## config.mk

```make
export PLATFORM = asap7
export DESIGN_NAME = arilla_arbiter_flat
export DESIGN_NICKNAME = d
export VERILOG_FILES = /design/src/rtl/arilla_arbiter_if.sv /design/src/rtl/arilla_arbiter.sv /design/src/flat_wrapper.sv
export SDC_FILE = /design/constraint.sdc
export NUM_CORES = 1
export LEC_CHECK = 0
export BUFFER_PORTS_ARGS = -buffer_cell BUFx2_ASAP7_75t_R
export CORE_AREA = 1 1 9.8 10
export CORNER = BC
export CTS_CLUSTER_DIAMETER = 10
export DETAILED_ROUTE_END_ITERATION = 12
export DIE_AREA = 0 0 10.8 11
export MAX_ROUTING_LAYER = M5
export PLACE_DENSITY = 0.87
export RECOVER_POWER = 25
export REMOVE_ABC_BUFFERS = 1
export SETUP_SLACK_MARGIN = 2.0
export SLEW_MARGIN = 20
export SYNTH_ARGS = -nofsm -noshare
export SYNTH_HDL_FRONTEND = slang
export SYNTH_SLANG_ARGS = --single-unit
```

## constraint.sdc

```tcl
# times in ps, capacitances in fF
create_clock -name clk -period 240 [get_ports clk]
set_input_delay 24 -clock clk [delete_from_list [all_inputs] [get_ports clk]]
set_output_delay 24 -clock clk [all_outputs]
set_load 5 [all_outputs]
```

## src/rtl/arilla_arbiter_if.sv

```systemverilog
// arilla_bus_if: shared word-addressed bus between the arbiter (master) and the devices.
// Devices drive hit and data_ptc; intercept flags which device claimed the response.
interface arilla_bus_if #(
    parameter int AddressWidth = 30,
    parameter int DataWidth    = 32
);
    logic [AddressWidth-1:0] address;
    logic [DataWidth-1:0]    data_ctp;
    logic [DataWidth-1:0]    data_ptc;
    logic [DataWidth/8-1:0]  byte_enable;
    logic                    read;
    logic                    write;
    logic                    hit;
    logic                    intercept;

    modport master (
        output address, data_ctp, byte_enable, read, write,
        input  hit, data_ptc
    );

    modport device (
        input  address, data_ctp, byte_enable, read, write,
        output hit, data_ptc, intercept
    );
endinterface

```

## src/rtl/arilla_arbiter.sv

```systemverilog
// arilla_arbiter: two-port to one-bus arbiter, one transaction per cycle, responses one cycle later.
// Optional ARILLA_ARBITER_ROUND_ROBIN_EN replaces fixed port-0 priority with round-robin.
module arilla_arbiter #(
    parameter int AddressWidth = 30,
    parameter int DataWidth    = 32
) (
    input  logic                    clk,
    input  logic                    rst_n,

    input  logic                    p0_req,
    input  logic                    p0_we,
    input  logic [AddressWidth-1:0] p0_addr,
    input  logic [DataWidth/8-1:0]  p0_be,
    input  logic [DataWidth-1:0]    p0_wdata,
    output logic                    p0_gnt,
    output logic                    p0_rvalid,
    output logic [DataWidth-1:0]    p0_rdata,
    output logic                    p0_err,

    input  logic                    p1_req,
    input  logic                    p1_we,
    input  logic [AddressWidth-1:0] p1_addr,
    input  logic [DataWidth/8-1:0]  p1_be,
    input  logic [DataWidth-1:0]    p1_wdata,
    output logic                    p1_gnt,
    output logic                    p1_rvalid,
    output logic [DataWidth-1:0]    p1_rdata,
    output logic                    p1_err,

    arilla_bus_if.master            bus_interface
);

    typedef struct packed {
        logic valid;
        logic port;
        logic rd;
        logic hit;
    } pending_t;

    pending_t pending;
    logic     sel_p1;
    logic     grant_any;
    logic     sel_we;
    logic     rsp_live;
    logic     rsp_rvalid;
    logic     rsp_err;

`ifdef ARILLA_ARBITER_ROUND_ROBIN_EN
    // prio_p1 names the port that wins the next tie: the one not granted most recently.
    logic prio_p1;

    always_ff @(posedge clk) begin
        if (!rst_n) begin
            prio_p1 <= 1'b0;
        end else if (grant_any) begin
            prio_p1 <= ~sel_p1;
        end
    end

    assign sel_p1 = p1_req & (~p0_req | prio_p1);
`else
    assign sel_p1 = p1_req & ~p0_req;
`endif

    // Gating with rst_n keeps gnt and the bus strobes low during reset, not only after it.
    assign grant_any = (p0_req | p1_req) & rst_n;
    assign p0_gnt    = grant_any & ~sel_p1;
    assign p1_gnt    = grant_any &  sel_p1;
    assign sel_we    = sel_p1 ? p1_we : p0_we;

    // NOTE: every always_comb output gets a default first so no path can infer a latch.
    always_comb begin
        bus_interface.address     = '0;
        bus_interface.data_ctp    = '0;
        bus_interface.byte_enable = '0;
        bus_interface.read        = 1'b0;
        bus_interface.write       = 1'b0;
        if (grant_any) begin
            bus_interface.address     = sel_p1 ? p1_addr  : p0_addr;
            bus_interface.data_ctp    = sel_p1 ? p1_wdata : p0_wdata;
            bus_interface.byte_enable = sel_p1 ? p1_be    : p0_be;
            bus_interface.read        = ~sel_we;
            bus_interface.write       = sel_we;
        end
    end

    // NOTE: sequential state uses non-blocking assignments; reset here is synchronous.
    always_ff @(posedge clk) begin
        if (!rst_n) begin
            pending <= '0;
        end else begin
            pending.valid <= grant_any;
            pending.port  <= sel_p1;
            pending.rd    <= ~sel_we;
            pending.hit   <= bus_interface.hit;
        end
    end

    // A response still in flight when reset asserts is suppressed, then cleared at the edge.
    assign rsp_live   = pending.valid & rst_n;
    assign rsp_rvalid = rsp_live & pending.rd & pending.hit;
    assign rsp_err    = rsp_live & ~pending.hit;

    assign p0_rvalid = rsp_rvalid & ~pending.port;
    assign p1_rvalid = rsp_rvalid &  pending.port;
    assign p0_err    = rsp_err    & ~pending.port;
    assign p1_err    = rsp_err    &  pending.port;
    assign p0_rdata  = p0_rvalid ? bus_interface.data_ptc : '0;
    assign p1_rdata  = p1_rvalid ? bus_interface.data_ptc : '0;

endmodule

```

## src/flat_wrapper.sv

```systemverilog
// flat-port wrapper written by rule: the top's interface ports become plain ports
module arilla_arbiter_flat 
#(
    parameter int AddressWidth = 30,
    parameter int DataWidth    = 32
)
  (clk, rst_n, p0_req, p0_we, p0_addr, p0_be, p0_wdata, p0_gnt, p0_rvalid, p0_rdata, p0_err, p1_req, p1_we, p1_addr, p1_be, p1_wdata, p1_gnt, p1_rvalid, p1_rdata, p1_err, bus_interface_address, bus_interface_data_ctp, bus_interface_byte_enable, bus_interface_read, bus_interface_write, bus_interface_hit, bus_interface_data_ptc);
  arilla_bus_if #(.AddressWidth(AddressWidth), .DataWidth(DataWidth)) bus_interface_i ();
  input  logic clk;
  input  logic rst_n;
  input  logic p0_req;
  input  logic p0_we;
  input  logic [AddressWidth-1:0] p0_addr;
  input  logic [DataWidth/8-1:0] p0_be;
  input  logic [DataWidth-1:0] p0_wdata;
  output logic p0_gnt;
  output logic p0_rvalid;
  output logic [DataWidth-1:0] p0_rdata;
  output logic p0_err;
  input  logic p1_req;
  input  logic p1_we;
  input  logic [AddressWidth-1:0] p1_addr;
  input  logic [DataWidth/8-1:0] p1_be;
  input  logic [DataWidth-1:0] p1_wdata;
  output logic p1_gnt;
  output logic p1_rvalid;
  output logic [DataWidth-1:0] p1_rdata;
  output logic p1_err;
  output wire logic [$bits(bus_interface_i.address)-1:0] bus_interface_address;
  output wire logic [$bits(bus_interface_i.data_ctp)-1:0] bus_interface_data_ctp;
  output wire logic [$bits(bus_interface_i.byte_enable)-1:0] bus_interface_byte_enable;
  output wire logic [$bits(bus_interface_i.read)-1:0] bus_interface_read;
  output wire logic [$bits(bus_interface_i.write)-1:0] bus_interface_write;
  input wire logic [$bits(bus_interface_i.hit)-1:0] bus_interface_hit;
  input wire logic [$bits(bus_interface_i.data_ptc)-1:0] bus_interface_data_ptc;
  assign bus_interface_address = bus_interface_i.address;
  assign bus_interface_data_ctp = bus_interface_i.data_ctp;
  assign bus_interface_byte_enable = bus_interface_i.byte_enable;
  assign bus_interface_read = bus_interface_i.read;
  assign bus_interface_write = bus_interface_i.write;
  assign bus_interface_i.hit = bus_interface_hit;
  assign bus_interface_i.data_ptc = bus_interface_data_ptc;
  arilla_arbiter #(.AddressWidth(AddressWidth), .DataWidth(DataWidth)) u_core (.clk(clk), .rst_n(rst_n), .p0_req(p0_req), .p0_we(p0_we), .p0_addr(p0_addr), .p0_be(p0_be), .p0_wdata(p0_wdata), .p0_gnt(p0_gnt), .p0_rvalid(p0_rvalid), .p0_rdata(p0_rdata), .p0_err(p0_err), .p1_req(p1_req), .p1_we(p1_we), .p1_addr(p1_addr), .p1_be(p1_be), .p1_wdata(p1_wdata), .p1_gnt(p1_gnt), .p1_rvalid(p1_rvalid), .p1_rdata(p1_rdata), .p1_err(p1_err), .bus_interface(bus_interface_i));
endmodule
```

After elaboration in Yosys (flattened, before gate mapping)
Index checks and enable logic that the tools add are counted.
Storage, ports and cells
  word-level logic and storage cells: 33
  register bits: 4
Operators by class
  bitwise gates (word level): 18
  muxes and demuxes: 11
Operators by type and width (number)
  32-bit two-way mux: 4
  30-bit two-way mux: 2
  1-bit AND: 12
  4-bit two-way mux: 2
  1-bit inverter: 5
  1-bit two-way mux: 3
  1-bit bitwise OR: 1

Depth between registers and ports, before layout
Gate-level depths: netlist (run 1).
  word-level depth: 5
  depth in mapped cells: 5
  gate-level depth less buffers: 3

Worst setup path after synthesis (run 1)
Ideal clock, no wire load.
  path type: register to output
  from: register u_core.pending[0] (netlist name)
  to: output p0_rdata[10]
  arrival time: 127.3 ps
  slack: 88.7 ps
  stages on the path, launching flop included: 5
  cell sequence: DFFHQNx1 NOR2x1 AND3x4 BUFx3 AND3x1
Between the ends
  cells in the longest elaborated chain, start to end: 3
Ends and longest elaborated chain
  start: declaration: line arilla_arbiter.sv:40  | pending_t pending;
  1-bit AND: line arilla_arbiter.sv:101  | assign rsp_rvalid = rsp_live & pending.rd & pending.hit;
  1-bit AND: line arilla_arbiter.sv:104  | assign p0_rvalid = rsp_rvalid & ~pending.port;
  32-bit two-way mux: line arilla_arbiter.sv:108  | assign p0_rdata = p0_rvalid ? bus_interface.data_ptc : '0;
  end: declaration: line flat_wrapper.sv:18  | output logic [DataWidth-1:0] p0_rdata;
No other way between the ends.

Worst setup path in the final report (run 1)
  from: input p0_req
  to: output bus_interface_byte_enable[3]
Between the ends
  cells in the longest elaborated chain, start to end: 4
Ends and longest elaborated chain
  start: declaration: line flat_wrapper.sv:11  | input logic p0_req;
  1-bit inverter: line arilla_arbiter.sv:62  | assign sel_p1 = p1_req & ~p0_req;
  1-bit AND: line arilla_arbiter.sv:62
  4-bit two-way mux: line arilla_arbiter.sv:81  | bus_interface.byte_enable = sel_p1 ? p1_be : p0_be;
  4-bit two-way mux *: line arilla_arbiter.sv:78  | if (grant_any) begin
  end: declaration: line flat_wrapper.sv:31  | output wire logic [$bits(bus_interface_i.byte_enable)-1:0] bus_interface_byte_enable;
Every way passes the cells marked *; elsewhere a longest branch is shown, timed or not.

==> run summary, run 1 <==
Seq pwr share -> 10.8%
#FFs+latches synth -> 4
Core ar. -> 77.9 sq um
Sw Pwr -> 117 uW
sequential element share of the synthesized area -> 5.87%
Clk pwr share -> 10.2%
Total Neg Setup Slack -> 0 ps
DRT iter0 DRCs -> 109
antenna cells -> 0
DR WL/cell -> 2.27 um
Synth Warn # -> 1
Final Max Slew Viols -> 0
Sw Ratio -> 46.1%
GPL Wtd Cong -> 0.742
Gate Count Post-Synth -> 192
routing usage on M2 -> 22.7%
row count -> 33
Setup crit end -> bus_interface_byte_enable[3]
worst setup path start -> p0_req
Relative slew margins -> 48.8%
RSZ-0062 raised after global routing -> no
die area -> 119 sq um
worst-path maximum fanout -> 69
Root Buffer Master -> BUFx2
DRT antenna net count -> 0
Startpoint Class -> primary input
commonest cells after routing, fill and taps aside -> BUFx2 (312), AO32x1 (68), AND3x1 (66)
Post-CTS Setup Repair Bufs -> 0
Setup crit end kind -> primary output
via density per instance -> 6.95
H-tree depth -> 1
Avg Inst Size Synth -> 0.103 sq um
CTS Sinks -> 4
Max clock buf depth -> 2
Filler Cells Inserted -> 444
die height -> 11 um
Worst VDD drop -> 0.00135 V
Lkg Pwr -> 25.4 nW
CTS Hold Bufs -> 0
M3 Usage GRT -> 18.3%
Num CTS Buffers -> 3
Pwr per Cell Area -> 6120 mW/mm^2
Overall Power -> 254 uW
worst setup path class -> in -> out
layout cell share with drive strength beyond 1 -> 68.7%
first-pass GRT wire length -> 1720 um
largest registers -> u_core.pending: 4 flops
GRT overflow -> 0
maxcap violations -> 0
Synth cell types -> 17
Worst-path clk slew -> 7 ps
fmax -> 4730 MHz
Initial Util -> 25.5%
Biggest register -> u_core.pending
pin count of the biggest net entering global routing -> 85
number of global-route vias before repair -> 3,570
most common cell after layout, fill and taps aside -> BUFx2
Sequential cell area -> 1.17 sq um
Area growth syn-to-layout -> 109%
via count -> 3,725
post-DP HPWL -> 1030 um
area of the multi-input gates -> 15.2 sq um
GRT M4 Usage -> 8.69%
Hold Fails Final Rpt -> 0
CTS tree -> done
I/O Buffers -> 308
GRT busiest layer -> M2
worst min-delay path class -> in -> reg
Worst-Margin Slew -> 164 ps
Final setup viols -> 0
Worst Path Arrival -> 187 ps
Critical Path RT -> 216 ps
Tot GR Track Use -> 14.7%
post-CTS resize count -> 0
num ports -> 309
internal power -> 137 uW
drt first pass iters -> 4
status -> finished, final reports clean
# nets final -> 643
final worst-path cycle share -> 88.0%
Final min period -> 211 ps
max reg flops -> 4
WL final -> 1220 um
Mapped Area -> 19.9 sq um
DRC -> 0
Logic pwr share -> 79.0%
chip width -> 10.8 um
worst hold path startpoint -> bus_interface_hit
[cell usage after synthesis (all sizes together)]
library cell / n / area, sq um
AND2: 5 / 0.554
AND3: 68 / 6.18
AND4: 2 / 0.204
AO32: 68 / 7.93
BUF: 35 / 3.13
DFFHQN: 4 / 1.17
INV: 6 / 0.292
NOR2: 1 / 0.0875
OA21: 1 / 0.102
OA211: 1 / 0.117
OR3: 1 / 0.0875
[final cells by class]
| cell class | count | area share [%] |
|---|---|---|
| timing repair buffer | 310 | 54.7 |
| multi-input combinational | 147 | 36.7 |
| tap | 66 | 4.64 |
| sequential | 4 | 2.81 |
| inverter | 6 | 0.703 |
| clock buffer | 3 | 0.527 |
[worst max-delay path, cell delays in order]
cell and delay, ps:
BUFx2 16, AND2x2 53, AO32x1 48, BUFx2 21
[power groups by stage]
stage / registers [mW] / logic [mW] / clock network, mW
2_1_floorplan: 0.0278 / 0.0850 / 0
6_report: 0.0274 / 0.201 / 0.0259
4_1_cts: 0.0274 / 0.200 / 0.0260
3_5_place_dp: 0.0278 / 0.199 / 0
3_3_place_gp: 0.0278 / 0.198 / 0
5_1_grt: 0.0275 / 0.207 / 0.0277
[worst min-delay path by stage]
stage	slack, ps	cells past startpoint	to
after detailed placement	38	2	u_core.pending[0]
after global placement	38	2	u_core.pending[0]
final	11	2	u_core.pending[0]
after global routing	10	2	u_core.pending[0]
after floorplan	23	1	u_core.pending[2]
after CTS	11	2	u_core.pending[0]
[per-layer routing]
metal	wire length, um	vias up
M4	280	145
M3	456	458
M7	0	-
M2	352	1751
M5	130	0
M1	-	1371
M6	0	0
[logic make-up (layout without fill, tap and decap cells)]
group	after synthesis	count (layout)	synth area share, %
buffers and inverters	41	319	17.3
AO/OA/AOI/OAI	70	70	41.0
flip-flops	4	4	5.87
AND/OR/NAND/NOR	77	77	35.8
[through the flow]
step	hold WS (ps)	util [%]	setup WS, ps	instances	area, sq um
4_1_cts	11.4	53.3	47.3	536	41.6
2_1_floorplan	23.5	-	91.5	157	16.7
3_3_place_gp	37.8	53.0	68.9	533	41.3
6_report	11.5	53.2	28.7	536	41.5
3_5_place_dp	37.8	53.0	68.7	533	41.3
5_1_grt	10.2	53.2	27.4	536	41.5
(Power assumes the default switching activity.)
==> run 2, diff against run 1 <==
- CELL_PAD_IN_SITES_DETAIL_PLACEMENT: unset -> 0
- CELL_PAD_IN_SITES_GLOBAL_PLACEMENT: unset -> 1
- CORE_AREA: 1 1 9.8 10 -> unset
- CORE_MARGIN: unset -> 1
- CORE_UTILIZATION: unset -> 17
- DIE_AREA: 0 0 10.8 11 -> unset
- PLACE_DENSITY: 0.87 -> 0.95
- SETUP_SLACK_MARGIN: 2.0 -> 10.0
==> run summary, run 2 (same netlist as run 1, synthesis figures left out) <==
status -> finished, final reports clean
commonest cells after routing, fill and taps aside -> BUFx2 (309), AO32x1 (68), AND3x1 (66)
max reg flops -> 4
CTS tree -> done
Total Neg Setup Slack -> 0 ps
final worst slack -> 15.8 ps
Area growth syn-to-layout -> 111%
worst setup path class -> in -> out
GRT overflow -> 0
drt first pass iters -> 4
num ports -> 309
final worst-path cycle share -> 93.4%
largest registers -> u_core.pending: 4 flops
Max clock buf depth -> 2
# nets final -> 643
Worst VDD drop -> 0.00254 V
DRT antenna net count -> 0
post-CTS resize count -> 0
Top delay family on crit path -> compound AO/OA/AOI/OAI gates
die height -> 12.8 um
Worst-Margin Slew -> 185 ps
Root Buffer Master -> BUFx4
worst min-delay path class -> in -> reg
post-DP HPWL -> 1130 um
Worst Path Arrival -> 200 ps
via density per instance -> 6.76
dpl ws -> 61.1 ps
WL final -> 1330 um
fmax -> 4460 MHz
critical path's slowest cell -> AO32x1
Initial Util -> 17.5%
Core ar. -> 113 sq um
RSZ-0062 raised after global routing -> no
most common cell after layout, fill and taps aside -> BUFx2
DR WL/cell -> 2.43 um
Setup crit end kind -> primary output
Num CTS Buffers -> 3
Critical Path Most Common Cell -> BUFx2
CTS Hold Bufs -> 0
first-pass GRT wire length -> 1880 um
Final Max Slew Viols -> 0
layout cell share with drive strength beyond 1 -> 68.7%
CP max stage delay -> 51 ps
Relative slew margins -> 42.3%
DRC -> 0
antenna cells -> 0
Final setup viols -> 0
Biggest register -> u_core.pending
row count -> 39
Post-CTS Setup Repair Bufs -> 0
Critical Path RT -> 216 ps
die area -> 164 sq um
CTS Sinks -> 4
Final min period -> 224 ps
DRT iter0 DRCs -> 92
pin count of the biggest net entering global routing -> 83
Worst Path Buf+Inv -> 2
H-tree depth -> 1
Hold Fails Final Rpt -> 0
via count -> 3,703
crit path cell chain -> BUFx2 -> AND2x2 -> AO32x1 -> BUFx2
Pwr per Cell Area -> 6430 mW/mm^2
Worst-path clk slew -> 7 ps
GPL Wtd Cong -> 0.792
number of global-route vias before repair -> 3,527
Startpoint Class -> primary input
worst-path maximum fanout -> 69
chip width -> 12.8 um
maxcap violations -> 0
I/O Buffers -> 308
Tot GR Track Use -> 11.7%
Lkg Pwr -> 25.5 nW
run 2: layout make-up:
class                   instances  area (sq um)
clock buffers                   3         0.306
fillers                       554          71.2
inverters                       6         0.292
multi-input cells             147          15.2
flip-flops and latches          4          1.17
well taps                      78          2.27
repair buffers                310          22.7
run 2: worst paths after layout:
check | end | depth (start not counted) | from
setup / recovery | bus_interface_data_ctp[27] | 4 | p0_req
hold / removal | u_core.pending[0] | 2 | bus_interface_hit
run 2: through the flow:
| step | area, sq um | util, % | std cells | total power, mW | hold WS [ps] |
|---|---|---|---|---|---|
| 6_report | 41.9 | 37.0 | 548 | 0.270 | 3.80 |
| 3_3_place_gp | 41.7 | 36.9 | 545 | 0.229 | 38.1 |
| 5_1_grt | 41.9 | 37.0 | 548 | 0.278 | 3.22 |
| 3_5_place_dp | 41.7 | 36.9 | 545 | 0.230 | 38.4 |
| 2_1_floorplan | 16.7 | - | 157 | 0.113 | 23.5 |
| 4_1_cts | 42.0 | 37.2 | 548 | 0.270 | 3.68 |
run 2: report_power, final:
group,switching (mW),internal [mW]
clock,0.00976,0.0296
combinational,0.109,0.0942
sequential,0.000856,0.0265
run 2: metal layers:
| metal | vias to the layer above | track usage (%) | routed length (um) |
|---|---|---|---|
| M5 | 0 | 4.29 | 104 |
| M2 | 1731 | 19.4 | 442 |
| M4 | 110 | 7.12 | 299 |
| M6 | 0 | - | 0 |
| M1 | 1371 | - | - |
| M7 | - | - | 0 |
| M3 | 491 | 14.0 | 484 |
==> run 3, diff against run 2 <==
- CORE_ASPECT_RATIO: unset -> 1.5
==> run summary, run 3 (same netlist as run 1, synthesis figures left out) <==
status -> finished, final reports clean
CP max stage delay -> 51 ps
CTS Sinks -> 4
CTS Hold Bufs -> 0
Final setup viols -> 0
largest registers -> u_core.pending: 4 flops
Total Neg Setup Slack -> 0 ps
Final Max Slew Viols -> 0
Hold Fails Final Rpt -> 0
Max clock buf depth -> 2
via count -> 3,580
RSZ-0062 raised after global routing -> no
GRT overflow -> 0
Worst VDD drop -> 0.000942 V
GPL Wtd Cong -> 0.667
DRT antenna net count -> 0
critical path's slowest cell -> AO32x1
WL final -> 1180 um
Num CTS Buffers -> 3
Overall Power -> 268 uW
Worst Path Buf+Inv -> 2
Design Area, Final -> 42.7 sq um
Sw Pwr -> 117 uW
# nets final -> 645
Logic pwr share -> 75.0%
chip width -> 10.8 um
Relative slew margins -> 43.9%
Filler Cells Inserted -> 602
Setup crit end kind -> primary output
die height -> 15.2 um
Startpoint Class -> primary input
Core ar. -> 113 sq um
antenna cells -> 0
worst-path maximum fanout -> 69
Post-CTS Setup Repair Bufs -> 0
Sw Ratio -> 43.7%
number of global-route vias before repair -> 3,553
max reg flops -> 4
layout cell share with drive strength beyond 1 -> 68.9%
die area -> 165 sq um
Tot GR Track Use -> 10.4%
via density per instance -> 6.30
DRC -> 0
Seq pwr share -> 10.2%
worst setup path class -> in -> out
placed inst area -> 42.4 sq um
most common cell after layout, fill and taps aside -> BUFx2
Critical Path Most Common Cell -> BUFx2
Area growth syn-to-layout -> 115%
Worst-Margin Slew -> 179 ps
commonest cells after routing, fill and taps aside -> BUFx2 (309), AO32x1 (68), AND3x1 (66)
Final min period -> 221 ps
hold_ws -> 3.62 ps
Top delay family on crit path -> compound AO/OA/AOI/OAI gates
I/O Buffers -> 308
Initial Util -> 17.5%
worst min-delay path class -> in -> reg
maxcap violations -> 0
post-DP HPWL -> 1010 um
drt first pass iters -> 3
Worst-path clk slew -> 7 ps
final worst-path cycle share -> 92.0%
internal power -> 151 uW
post-CTS resize count -> 0
Finished Layout Cells -> 568
pin count of the biggest net entering global routing -> 90
H-tree depth -> 1
Biggest register -> u_core.pending
DRT iter0 DRCs -> 71
Clk pwr share -> 14.8%
Worst Path Arrival -> 197 ps
num ports -> 309
Critical Path RT -> 216 ps
DR WL/cell -> 2.08 um
first-pass GRT wire length -> 1710 um
DP Cell Count -> 565
Lkg Pwr -> 25.7 nW
row count -> 48
CTS tree -> done
fmax -> 4530 MHz
crit path cell chain -> BUFx2 -> AND2x2 -> AO32x1 -> BUFx2
Root Buffer Master -> BUFx4
Pwr per Cell Area -> 6290 mW/mm^2
[run 3: cell count changes in the layout (fill, tap and decap cells not counted)]
cell and delta:
BUFx6f +1, BUFx3 +1
[run 3: layout make-up]
type	count	area, sq um	area share (%)
inverter	6	0.292	0.683
timing repair buffer	312	22.9	53.7
tap	96	2.80	6.56
clock buffer	3	0.306	0.717
multi-input combinational	147	15.2	35.6
sequential	4	1.17	2.73
[run 3: through the flow]
| stage | utilization, % | worst slack [ps] |
|---|---|---|
| detailed placement | 37.4 | 55.5 |
| finish | 37.6 | 19.2 |
| global placement | 37.4 | 60.3 |
| CTS | 37.7 | 38.3 |
| global route | 37.6 | 21.6 |
| floorplan | - | 91.5 |
[run 3: worst paths after layout]
path,from,slack (ps),depth (start not counted),end
worst max-delay path,p0_req,19,4,bus_interface_address[28]
worst min-delay path,bus_interface_hit,4,2,u_core.pending[0]
[run 3: power by group through the flow]
stage / logic, mW / clock network [mW] / registers [mW]
after floorplan: 0.0850 / 0 / 0.0278
after global placement: 0.199 / 0 / 0.0278
after detailed placement: 0.201 / 0 / 0.0278
after CTS: 0.201 / 0.0403 / 0.0273
after global routing: 0.208 / 0.0410 / 0.0274
final: 0.201 / 0.0397 / 0.0273
[run 3: routing by layer]
metal,up-vias,GRT usage [%],wire (um)
M7,-,-,0
M6,0,-,0
M5,0,4.66,113
M4,115,5.82,263
M3,406,13.3,440
M2,1684,16.4,367
M1,1375,-,-
